--- config.mk ---
export PLATFORM = asap7
export DESIGN_NAME = instr_fetch_flat
export DESIGN_NICKNAME = d
export VERILOG_FILES = /design/src/rtl/instr_fetch_pkg.sv /design/src/rtl/instr_fetch_if.sv /design/src/rtl/instr_fetch_pc_next.sv /design/src/rtl/instr_fetch.sv /design/src/flat_wrapper.sv
export SDC_FILE = /design/constraint.sdc
export NUM_CORES = 1
export LEC_CHECK = 0
export ABC_AREA = 1
export ABC_CLOCK_PERIOD_IN_PS = 275
export BUFFER_PORTS_ARGS = -buffer_cell BUFx3_ASAP7_75t_R
export CAP_MARGIN = 0
export CELL_PAD_IN_SITES_DETAIL_PLACEMENT = 1
export CELL_PAD_IN_SITES_GLOBAL_PLACEMENT = 2
export CORE_MARGIN = 1
export CORE_UTILIZATION = 34
export CORNER = BC
export DETAILED_ROUTE_END_ITERATION = 16
export GPL_TIMING_DRIVEN = 0
export PLACE_DENSITY = 0.88
export SKIP_LAST_GASP = 1
export SLEW_MARGIN = 20
export SYNTH_ARGS = -nofsm -noshare
export SYNTH_HDL_FRONTEND = slang
export SYNTH_SLANG_ARGS = --single-unit
--- constraint.sdc ---
# times in ps, capacitances in fF
create_clock -name clk_i -period 275 [get_ports clk_i]
set_input_delay 55 -clock clk_i [delete_from_list [all_inputs] [get_ports clk_i]]
set_output_delay 55 -clock clk_i [all_outputs]
set_load 1 [all_outputs]
--- src/rtl/instr_fetch_pkg.sv ---
// Shared definitions for the fetch stage: ISA field positions, widths,
// FSM states and the redirect-control bundle handed to the next-PC logic.
package instr_fetch_pkg;
  localparam int PC_W      = 8;
  localparam int INSTR_W   = 8;
  localparam int OPC_MSB   = 7;
  localparam int OPC_LSB   = 5;
  localparam int FUNCT_BIT = 4;
  localparam int IMM_MSB   = 3;
  localparam int IMM_LSB   = 0;
  localparam int IMM_W     = IMM_MSB - IMM_LSB + 1;

  typedef enum logic [1:0] {S_IDLE, S_REQ, S_ISSUE, S_HALT} fetch_state_e;

  typedef struct packed {
    logic jr;
    logic j;
    logic jal;
    logic beq;
    logic zero;
  } redirect_t;

  function automatic logic [PC_W-1:0] sext_imm(input logic [IMM_W-1:0] imm);
    return {{(PC_W-IMM_W){imm[IMM_W-1]}}, imm};
  endfunction
endpackage

--- src/rtl/instr_fetch_if.sv ---
// Instruction-memory request/ack bus; master is the fetch stage.
interface instr_fetch_if;
  import instr_fetch_pkg::*;
  logic               req;
  logic [PC_W-1:0]    addr;
  logic               ack;
  logic [INSTR_W-1:0] rdata;

  modport master (output req, addr, input  ack, rdata);
  modport slave  (input  req, addr, output ack, rdata);
endinterface

--- src/rtl/instr_fetch_pc_next.sv ---
// Combinational next-PC selection: jr > j/jal > beq-taken > sequential.
module instr_fetch_pc_next
  import instr_fetch_pkg::*;
(
  input  logic [PC_W-1:0]  pc_i,
  input  logic [IMM_W-1:0] imm_i,
  input  logic [PC_W-1:0]  jr_target_i,
  input  redirect_t        redir_i,
  output logic [PC_W-1:0]  next_pc_o
);
  logic [PC_W-1:0] seq_pc;
  logic [PC_W-1:0] rel_pc;

  assign seq_pc = pc_i + PC_W'(1);
  assign rel_pc = seq_pc + sext_imm(imm_i);

  always_comb begin
    next_pc_o = seq_pc;
    if (redir_i.jr)                     next_pc_o = jr_target_i;
    else if (redir_i.j || redir_i.jal)  next_pc_o = rel_pc;
    else if (redir_i.beq && redir_i.zero) next_pc_o = rel_pc;
  end
endmodule

--- src/rtl/instr_fetch.sv ---
// Fetch stage: owns PC and IR, fetches one instruction at a time over the
// imem req/ack bus and redirects the PC when the current instruction retires.
module instr_fetch
  import instr_fetch_pkg::*;
#(
  parameter logic [PC_W-1:0] RESET_PC = '0,
  parameter int unsigned     MAX_WAIT = 15
) (
  input  logic                     clk_i,
  input  logic                     rst_ni,
  instr_fetch_if.master            imem,
  input  logic                     advance_i,
  input  logic                     jctrl_i,
  input  logic                     jalctrl_i,
  input  logic                     jrctrl_i,
  input  logic                     beqctrl_i,
  input  logic                     zero_i,
  input  logic [PC_W-1:0]          jr_target_i,
  output logic [OPC_MSB-OPC_LSB:0] inst1_o,
  output logic                     inst2_o,
  output logic [IMM_W-1:0]         imm_o,
  output logic                     ir_valid_o,
  output logic [PC_W-1:0]          link_pc_o,
  output logic                     fetch_err_o
);
  // Fault fires on the no-ack cycle whose increment would reach MAX_WAIT.
  localparam logic [3:0] WAIT_LAST = 4'(MAX_WAIT - 1);

  fetch_state_e       state_q, state_d;
  logic [PC_W-1:0]    pc_q, pc_d;
  logic [INSTR_W-1:0] ir_q, ir_d;
  logic [3:0]         wait_q, wait_d;
  logic               err_q, err_d;
  logic [PC_W-1:0]    next_pc;
  redirect_t          redir;

  assign redir = '{jr: jrctrl_i, j: jctrl_i, jal: jalctrl_i, beq: beqctrl_i, zero: zero_i};

  instr_fetch_pc_next u_pc_next (
    .pc_i        (pc_q),
    .imm_i       (ir_q[IMM_MSB:IMM_LSB]),
    .jr_target_i (jr_target_i),
    .redir_i     (redir),
    .next_pc_o   (next_pc)
  );

  always_ff @(posedge clk_i or negedge rst_ni) begin
    if (!rst_ni) begin
      state_q <= S_IDLE;
      pc_q    <= RESET_PC;
      ir_q    <= '0;
      wait_q  <= '0;
      err_q   <= 1'b0;
    end else begin
      state_q <= state_d;
      pc_q    <= pc_d;
      ir_q    <= ir_d;
      wait_q  <= wait_d;
      err_q   <= err_d;
    end
  end

  always_comb begin
    state_d = state_q;
    pc_d    = pc_q;
    ir_d    = ir_q;
    wait_d  = wait_q;
    err_d   = err_q;
    unique case (state_q)
      S_IDLE: begin
        state_d = S_REQ;
        wait_d  = '0;
      end
      S_REQ: begin
        if (imem.ack) begin
          ir_d    = imem.rdata;
          wait_d  = '0;
          state_d = S_ISSUE;
        end else begin
          wait_d = wait_q + 4'd1;
          if (wait_q == WAIT_LAST) begin
            err_d   = 1'b1;
            state_d = S_HALT;
          end
        end
      end
      S_ISSUE: begin
        if (advance_i) begin
          pc_d    = next_pc;
          state_d = S_REQ;
        end
      end
      S_HALT: ;
      default: state_d = S_HALT;
    endcase
  end

  assign imem.req    = (state_q == S_REQ);
  assign imem.addr   = pc_q;
  assign ir_valid_o  = (state_q == S_ISSUE);
  assign fetch_err_o = err_q;
  assign inst1_o     = ir_q[OPC_MSB:OPC_LSB];
  assign inst2_o     = ir_q[FUNCT_BIT];
  assign imm_o       = ir_q[IMM_MSB:IMM_LSB];
  assign link_pc_o   = pc_q + PC_W'(1);
endmodule

--- src/flat_wrapper.sv ---
// flat-port wrapper written by rule: the top's interface ports become plain ports
module instr_fetch_flat import instr_fetch_pkg::*;
#(
  parameter logic [PC_W-1:0] RESET_PC = '0,
  parameter int unsigned     MAX_WAIT = 15
)
  (clk_i, rst_ni, advance_i, jctrl_i, jalctrl_i, jrctrl_i, beqctrl_i, zero_i, jr_target_i, inst1_o, inst2_o, imm_o, ir_valid_o, link_pc_o, fetch_err_o, imem_req, imem_addr, imem_ack, imem_rdata);
  instr_fetch_if imem_i ();
  input  logic clk_i;
  input  logic rst_ni;
  input  logic advance_i;
  input  logic jctrl_i;
  input  logic jalctrl_i;
  input  logic jrctrl_i;
  input  logic beqctrl_i;
  input  logic zero_i;
  input  logic [PC_W-1:0] jr_target_i;
  output logic [OPC_MSB-OPC_LSB:0] inst1_o;
  output logic inst2_o;
  output logic [IMM_W-1:0] imm_o;
  output logic ir_valid_o;
  output logic [PC_W-1:0] link_pc_o;
  output logic fetch_err_o;
  output wire logic [$bits(imem_i.req)-1:0] imem_req;
  output wire logic [$bits(imem_i.addr)-1:0] imem_addr;
  input wire logic [$bits(imem_i.ack)-1:0] imem_ack;
  input wire logic [$bits(imem_i.rdata)-1:0] imem_rdata;
  assign imem_req = imem_i.req;
  assign imem_addr = imem_i.addr;
  assign imem_i.ack = imem_ack;
  assign imem_i.rdata = imem_rdata;
  instr_fetch #(.RESET_PC(RESET_PC), .MAX_WAIT(MAX_WAIT)) u_core (.clk_i(clk_i), .rst_ni(rst_ni), .imem(imem_i), .advance_i(advance_i), .jctrl_i(jctrl_i), .jalctrl_i(jalctrl_i), .jrctrl_i(jrctrl_i), .beqctrl_i(beqctrl_i), .zero_i(zero_i), .jr_target_i(jr_target_i), .inst1_o(inst1_o), .inst2_o(inst2_o), .imm_o(imm_o), .ir_valid_o(ir_valid_o), .link_pc_o(link_pc_o), .fetch_err_o(fetch_err_o));
endmodule
* Word-level counts from Yosys, hierarchy flattened *
Cells that the tools add are included.

cells by class
  multiplexer cells = 9
  reduce and logical (&&, ||, !) cells = 9
  bitwise logic cells = 1
  eq/ne operators = 5
  add/sub/neg operators = 3

operators with widths
  cell                                                                    count
  8-bit 2-to-1 mux                                                        3
  8-bit by 1-bit adder with 8-bit output (second input constant)          1
  8-bit adder                                                             1
  4-bit case mux with 2 select lines                                      1
  2-bit 2-to-1 mux                                                        3
  2-bit case mux with 3 select lines                                      1
  3-bit AND reduction                                                     2
  4-bit by 1-bit adder with 4-bit output (second input constant)          1
  4-bit equality test (second input constant)                             1
  4-bit 2-to-1 mux                                                        1
  2-bit AND reduction                                                     2
  3-bit by 1-bit != test with 1-bit output (second input constant)        1
  3-bit nonzero test                                                      1
  2-bit by 1-bit equality test with 1-bit output (second input constant)  1
  2-bit equality test (second input constant)                             1
  2-bit zero test                                                         1
  2-bit != test (second input constant)                                   1
  2-bit nonzero test                                                      1
  1-bit logical AND                                                       1
  1-bit logical OR                                                        1
  1-bit NOT                                                               1

storage, ports and cells
  register bits after elaboration = 23
  logic and storage cells = 32
  output and inout port bits = 27

* Depth between registers and ports, before layout *
Gate-level depths: netlist (run 1).

  depth in word-level cells = 5
  depth in mapped cells = 13

* Hierarchy *
A second synthesis (run 1) with hierarchy kept.

second synthesis, totals
  cell total of the unflattened synthesis = 245
  area, all modules = 31.974 µm²

by module, submodules not included
  module               times used  area each (µm²)  cells an instance
  instr_fetch          1           18.546           127
  instr_fetch_pc_next  1           13.428           118

* Worst setup path after synthesis (run 1) *
No wires, ideal clock.

  path kind = flip-flop to flip-flop
  from = reg u_core.pc_q[0] (netlist: u_core.imem.addr[0])
  to = reg u_core.pc_q[3] (netlist: u_core.imem.addr[3])
  period minus slack after synthesis = 253.6 ps
  required time = 260.4 ps
  cell stages (with the launch flop) = 11
  library setup time = 14.6 ps
  setup slack = 21.4 ps
  arrival = 239.0 ps
  cell sequence = DFFASRHQNx1 XOR2x2 INVx1 FAx1 FAx1 INVx1 NOR2x1 OA21x2 NOR2x1 OA21x2 OA21x2

on the way
  word-level cells in the longest chain between the ends = 5

RTL lines
  what                                        line                       source
  start: declaration                          instr_fetch.sv:30          logic [PC_W-1:0] pc_q, pc_d;
  start signal: assignment                    instr_fetch.sv:56          pc_q <= pc_d;
  8-bit by 1-bit adder with 8-bit output (*)  n/a
  via link_pc_o[1]                            flat_wrapper.sv:22         output logic [PC_W-1:0] link_pc_o;
  8-bit adder (*)                             instr_fetch_pc_next.sv:15  assign rel_pc = seq_pc + sext_imm(imm_i);
  8-bit 2-to-1 mux                            instr_fetch_pc_next.sv:21  else if (redir_i.beq && redir_i.zero) next_pc_o = rel_pc;
  8-bit 2-to-1 mux (*)                        instr_fetch_pc_next.sv:20  else if (redir_i.j || redir_i.jal) next_pc_o = rel_pc;
  8-bit 2-to-1 mux (*)                        instr_fetch_pc_next.sv:19  if (redir_i.jr) next_pc_o = jr_target_i;

Mark *: on every way through the listed nets, which the timed path passes. The rest lies on a longest branch.
A chain may end at the register's enable or synchronous reset.

* Worst setup path after layout (run 1) *
  from = reg u_core.pc_q[1] (netlist: u_core.imem.addr[1])
  to = reg u_core.pc_q[6] (netlist: u_core.imem.addr[6])

on the way
  word-level cells in the longest chain between the ends = 5

RTL lines
  what                                        line                       source
  8-bit by 1-bit adder with 8-bit output (*)  instr_fetch_pc_next.sv:14  assign seq_pc = pc_i + PC_W'(1);
  8-bit adder                                 instr_fetch_pc_next.sv:15
  8-bit 2-to-1 mux                            instr_fetch_pc_next.sv:21
  8-bit 2-to-1 mux (*)                        instr_fetch_pc_next.sv:20
  8-bit 2-to-1 mux (*)                        instr_fetch_pc_next.sv:19

Mark *: on every way between the ends. The rest lies on a longest branch, timed or not.

==> results of run 1 <==
-- sequential cells by signal, summed over array words and instances (netlist names) --
| name | cells |
|---|---|
| u_core.state_q | 2 |
| u_core.fetch_err_o | 1 |
| u_core.ir_q | 8 |
| u_core.wait_q | 4 |
| u_core.imem.addr | 8 |
-- path summary, 6_finish.rpt --
check,depth (start not counted),from,end
worst min-delay path,1,rst_ni,u_core.ir_q[6]$_DFFE_PN0P_
worst max-delay path,13,u_core.imem.addr[1]$_DFFE_PN0P_,u_core.imem.addr[6]$_DFFE_PN0P_
min in group clk_i,3,jr_target_i[1],u_core.imem.addr[1]$_DFFE_PN0P_
max in group asynchronous,1,rst_ni,u_core.imem.addr[7]$_DFFE_PN0P_
worst max register to register,13,u_core.imem.addr[1]$_DFFE_PN0P_,u_core.imem.addr[6]$_DFFE_PN0P_
worst min register to register,1,u_core.fetch_err_o$_DFFE_PN0P_,u_core.fetch_err_o$_DFFE_PN0P_
-- per-stage QoR --
| stage | cell area, sq um | hold slack, ps | utilization, % | setup WS [ps] | power (mW) |
|---|---|---|---|---|---|
| global placement | 34.15 | 37.51 | 44.63 | 12.16 | 1.137 |
| global route | 35.47 | 16.77 | 46.36 | 1.367 | 1.297 |
| finish | 35.47 | 17.80 | 46.36 | 12.42 | 1.244 |
| detailed placement | 34.15 | 38.04 | 44.63 | 11.32 | 1.146 |
| CTS | 34.86 | 17.86 | 45.56 | 6.129 | 1.236 |
| floorplan | 27.91 | 35.87 | - | 21.35 | 0.9483 |
-- kinds of logic after synthesis --
logic type	count (synthesis)	synth area share, %
AOI/OAI and AO/OA	70	27.81
and+or+nand+nor	61	22.94
buffers and inverters	47	9.145
DFF	23	32.36
xor gates and xnor gates	10	6.061
adders and majority gates	2	1.515
other	1	0.1623
-- cell type report --
| class | instances | area (sq um) | share of cell area [%] |
|---|---|---|---|
| Timing Repair Buffer | 60 | 5.249 | 14.80 |
| Clock buffer | 4 | 0.4520 | 1.274 |
| Multi-Input combinational cell | 143 | 15.72 | 44.31 |
| Tie cell | 23 | 1.006 | 2.836 |
| Inverter | 41 | 1.925 | 5.425 |
| Sequential cell | 23 | 8.719 | 24.58 |
| Tap cell | 64 | 1.866 | 5.261 |
| Buffer | 6 | 0.5395 | 1.521 |
-- layout by cell type, fill, tap and decap left out, types with 2 or more instances in the layout --
cell          n
NAND2x2       7
FAx1          2
XOR2x2        8
BUFx3        61
INVx1        33
DFFASRHQNx1  23
AOI22x1       2
AO22x1        2
OAI21x1      17
BUFx2         6
OA21x2       10
AND3x1       12
XOR2x1        2
AOI21x1      17
BUFx4f        2
TIEHIx1      23
NOR2x2        3
NAND3x1       2
NOR2x1       16
INVx2         7
AND2x2        3
AO21x1       21
NAND2x1      14
-- power by group --
group	leakage, nW	switching (mW)	total (mW)	internal, mW
sequential	2.65	0.0527	0.246	0.194
combinational	16.1	0.489	0.918	0.428
clock	0.359	0.0399	0.0795	0.0396
-- worst max-delay path: stages, from the launching register on --
cell and delay (ps):
DFFASRHQNx1 56, BUFx3 19, XOR2x2 26, INVx1 9
FAx1 27, INVx1 17, NAND2x1 10, OA21x2 17
OAI21x1 10, NOR2x1 11, AOI21x1 11, AOI21x1 12
AOI21x1 10, OAI21x1 9
-- layer usage --
metal  vias to the layer above  routed length [um]
M7                           -                   0
M6                           0                   0
M5                           0                  19
M4                          32                  49
M3                          98                 302
M2                        1177                 241
M1                         831                   -
-- repair_timing --
item | 4_1_cts | 5_1_grt
setup buffers | 3 | 7
pin swaps | 0 | 3
endpoints found under the setup margin | 3 | 5
gates resized for setup | 0 | 0
==> key figures, run 1 <==
Run status
  • Status: finished clean

Worst setup path
  • R2R setup slack: 12 ps
  • Type of origin of the critical path: flop
  • Crit-path max FO: 3
  • Crit Path Class: flop to flop
  • Worst setup EP type: flop
  • Critical Path RT: 298 ps
  • Crit path DAT: 286 ps

Final layout
  • FILL cells: 548
  • Ant diodes: 0
  • Final net count: 328
  • Fin cells: 364
  • Share of cells above drive strength 1: 36.67%
  • Layout area overhead: 31.65%

Synthesis
  • Post-synth top area share: 32.36%
  • Cell with the most instances after synthesis: INVx1
  • Sequential fraction of the synthesis area: 32.36%
  • Avg Inst Size Synth: 0.1259 sq um
  • Seq cells post-synth: 23
  • Synth Flop Type: DFFASRHQNx1
  • Leading post-synthesis cells by cell area: DFFASRHQNx1 32%, AOI21x1 7.4%, OAI21x1 7.4%
  • Netlist Area Pre-Place: 26.94 sq um
  • Most frequent cells after synthesis: 33 x INVx1, 23 x DFFASRHQNx1, 21 x AO21x1
  • Count of warnings emitted by yosys: 1
  • Synth async-reset ratio: 100.0%
  • Unique masters post-synth: 29
  • Largest area contributor in the netlist: DFFASRHQNx1
  • Post-synthesis cell count: 214

Placed design
  • Placed cell count: 350
  • IO Port Bufs: 50
  • Dpl hpwl: 508.7 um
  • RD Place Congestion: 0.5635

Clock network
  • Clk slew on worst S/H paths: 30 ps
  • Clock latency on the worst-skew pair: 37 ps
  • Num CTS Buffers: 3
  • Clock root cell: BUFx2
  • Cts hold-fix bufs: 0
  • H-tree Lvls: 1
  • CTS tree: done
  • Maximum root-to-sink buffer count: 2
  • Clock Sinks: 23

Timing
  • Max_slew headroom: 81.23%
  • Final worst path period share: 95.49%
  • Final Hold Viols: 0
  • RSZ-0062 raised after global routing: false
  • Final setup violation count: 0
  • Actual slew at the worst max-slew pin: 60.06 ps
  • Clock skew: 3.391 ps
  • Highest clock rate: 3808 MHz
  • Final TNS setup: 0 ps
  • Tmin final: 262.6 ps
  • Pins Over Slew Limit: 0

Detailed routing
  • Pre-Repair DR Iteration Count: 3
  • Detailed-route wire length per cell: 1.681 um
  • Drt via density: 5.874
  • Post-route ant nets: 0
  • Initial DRC count: 48
  • Via count: 2138
  • Final WL: 612 um
  • DRC viols: 0

Die
  • Initial Utilization: 35.21%
  • Die area: 118.9 sq um
  • Num ports: 52
  • Num rows: 32
  • Die Ht: 10.90 um
  • Die W: 10.90 um
  • Core ar.: 76.52 sq um

Flow run
  • Max-cap violations: 0

Global routing
  • Largest net degree at the start of global routing: 24
  • GR Util M2: 14.45%
  • Gr ovfl total: 0
  • First-pass GRT wire length: 984 um
  • Tot GR Track Use: 6.355%
  • M3 usage: 12.65%
  • Global routing's busiest layer: M2
  • Vias in the first global route: 2079
  • M4 usage: 2.006%

Power
  • Maximum vdd drop: 6.925 mV
  • Leakage: 19.08 nW
  • Pwr/cell area: 35060 nW/um^2

Min path
  • Worst min path class: primary input to asynchronous set/reset pin
No activity file was read; power rests on OpenSTA's default activity.
==> run 2: changes to the inputs <==
--- a/config.mk
+++ b/config.mk
@@ -12,11 +12,11 @@
 export CELL_PAD_IN_SITES_DETAIL_PLACEMENT = 1
 export CELL_PAD_IN_SITES_GLOBAL_PLACEMENT = 2
 export CORE_MARGIN = 1
-export CORE_UTILIZATION = 34
+export CORE_UTILIZATION = 30
 export CORNER = BC
 export DETAILED_ROUTE_END_ITERATION = 16
 export GPL_TIMING_DRIVEN = 0
-export PLACE_DENSITY = 0.88
+export PLACE_DENSITY = 0.8
 export SKIP_LAST_GASP = 1
 export SLEW_MARGIN = 20
 export SYNTH_ARGS = -nofsm -noshare
==> run 2 against run 1 <==
Against the previous run:
- flip-flop and latch count is the same
- count of clock-buffer cells in the layout is the same
- non-clock buffer count shrank 5
- die area grew 11%
- register-to-register slack is essentially flat
- clock power grew 0.6%
- clock skew shrank 0.31 ps
- global-route usage shrank 0.79 points
- utilization shrank 5.8 points
==> key figures, run 2 (same netlist as run 1, synthesis figures left out) <==
Global routing
  • M4 usage: 1.443% (-0.56 points)
  • Tot GR Track Use: 5.562% (-0.79 points)
  • Gr ovfl total: 0 (unchanged)
  • GR Util M2: 11.92% (-2.5 points)
  • Global routing's busiest layer: M2
  • Largest net degree at the start of global routing: 24 (unchanged)
  • First-pass GRT wire length: 963 um (-2.1%)
  • Vias in the first global route: 2084 (+0.24%)
  • M3 usage: 11.41% (-1.2 points)

Worst setup path
  • Critical Path RT: 220 ps (-78 ps)
  • Crit Path Class: flop to output pin
  • Crit path DAT: 210 ps (-75 ps)
  • Worst setup EP type: output pin
  • Type of origin of the critical path: flop
  • Crit-path max FO: 6 (+3)

Timing
  • Tmin final: 265.4 ps (+2.783 ps)
  • Actual slew at the worst max-slew pin: 58.41 ps (-1.644 ps)
  • Final Hold Viols: 0 (unchanged)
  • Highest clock rate: 3768 MHz (-1.0%)
  • Final worst path period share: 96.50% (+1.0 points)
  • RSZ-0062 raised after global routing: false
  • Final TNS setup: 0 ps (unchanged)
  • Pins Over Slew Limit: 0 (unchanged)
  • Clock skew: 3.085 ps (-0.3061 ps)
  • Max_slew headroom: 81.75% (+0.51 points)
  • Final setup violation count: 0 (unchanged)

Final layout
  • Commonest cells after routing, fill and taps aside: 56 x BUFx3, 33 x INVx1, 23 x DFFASRHQNx1, 23 x TIEHIx1, 21 x AO21x1
  • Layout area overhead: 30.46%
  • Commonest non-fill, non-tap cell in the layout: BUFx3
  • Final net count: 323 (-1.5%)
  • Final design utilization: 40.52% (-5.8 points)
  • Share of cells above drive strength 1: 35.59% (-1.1 points)
  • Ant diodes: 0 (unchanged)

Clock network
  • Setup Fix Bufs, Post-CTS: 4 (+1)
  • Clk slew on worst S/H paths: 30 ps (about the same)
  • H-tree Lvls: 1 (unchanged)
  • Maximum root-to-sink buffer count: 2 (unchanged)
  • Cts hold-fix bufs: 0 (unchanged)
  • Post-CTS Resized: 0 (unchanged)
  • CTS tree: done
  • Clock Sinks: 23 (unchanged)
  • Clock latency on the worst-skew pair: 37 ps (about the same)
  • Clock root cell: BUFx2
  • Num CTS Buffers: 3 (unchanged)

Die
  • Num rows: 34 (+6.3%)
  • Die W: 11.48 um (+5.3%)
  • Core ar.: 86.75 sq um (+13%)
  • Initial Utilization: 31.06% (-4.2 points)
  • Die Ht: 11.48 um (+5.3%)
  • Die area: 131.7 sq um (+11%)
  • Num ports: 52 (unchanged)

Detailed routing
  • Via count: 2073 (-3.0%)
  • Initial DRC count: 26 (-46%)
  • DRC viols: 0 (unchanged)
  • M3 WL post-DR: 288 um (-4.6%)
  • M2 wire length: 236 um (-2.1%)
  • Pre-Repair DR Iteration Count: 2 (-1)
  • M4 routed WL: 37 um (-24%)
  • Post-route ant nets: 0 (unchanged)
  • Final WL: 599 um (-2.1%)
  • Detailed-route wire length per cell: 1.650 um (-1.9%)
  • Drt via density: 5.711 (-2.8%)

Min path
  • Worst min path class: primary input to asynchronous set/reset pin

Placed design
  • IO Port Bufs: 50 (unchanged)
  • RD Place Congestion: 0.5407 (-4.0%)
  • Dpl hpwl: 499.8 um (-1.7%)

Flow run
  • Max-cap violations: 0 (unchanged)

Power
  • Pwr/cell area: 35040 nW/um^2 (about the same)
  • Power after layout: 1.232 mW (-0.95%)
  • Leakage: 18.44 nW (-3.4%)
  • Maximum vdd drop: 7.404 mV (+6.9%)

Run status
  • Status: finished clean
## run 2: metal layers
layer / part of all wire, % / vias to the layer above
M7: 0 / -
M1: - / 820
M3: 48 / 97
M2: 39 / 1122
M5: 6.0 / 0
M6: 0 / 0
M4: 6.2 / 34
## run 2: path summary, 6_finish.rpt
| kind | startpoint | to | slack (ps) | cells past startpoint |
|---|---|---|---|---|
| worst min-delay path | rst_ni | u_core.ir_q[6]$_DFFE_PN0P_ | 16 | 1 |
| max in group asynchronous | rst_ni | u_core.ir_q[3]$_DFFE_PN0P_ | 241 | 1 |
| worst max register to register | u_core.imem.addr[1]$_DFFE_PN0P_ | u_core.imem.addr[3]$_DFFE_PN0P_ | 11 | 11 |
| worst max-delay path | u_core.imem.addr[2]$_DFFE_PN0P_ | link_pc_o[7] | 10 | 6 |
| worst min register to register | u_core.fetch_err_o$_DFFE_PN0P_ | u_core.fetch_err_o$_DFFE_PN0P_ | 37 | 1 |
| min in group clk_i | jr_target_i[1] | u_core.imem.addr[1]$_DFFE_PN0P_ | 29 | 3 |
## run 2: final cells by class
type	count	area, sq um
Tie cell	23	1.006
Timing Repair Buffer	55	4.811
Fill cell	586	51.60
Multi-Input combinational cell	143	15.72
Sequential cell	23	8.719
Clock buffer	4	0.4520
Buffer	6	0.5395
Tap cell	68	1.983
Inverter	41	1.925
## run 2: power by group
group	internal (mW)	total (mW)	switching [mW]	leakage, nW
clock	0.0396	0.0800	0.0404	0.359
combinational	0.420	0.907	0.488	15.4
sequential	0.194	0.245	0.0509	2.65
total	0.653	1.23	0.579	18.4
## run 2: critical path, stage by stage, from the launching register on
cell and delay [ps]:
DFFASRHQNx1 55, NOR2x1 20, NAND2x2 23, NOR2x2 17, NAND2x2 12, XOR2x2 30
BUFx3 14
## run 2: stage by stage
step	hold WS, ps	setup WS [ps]	instances	instance area [sq um]
floorplan	35.87	21.35	236	27.91
global placement	37.29	11.76	354	34.26
detailed placement	37.40	10.65	354	34.26
CTS	17.41	5.971	362	35.06
global route	14.03	1.927	363	35.15
finish	15.92	9.632	363	35.15
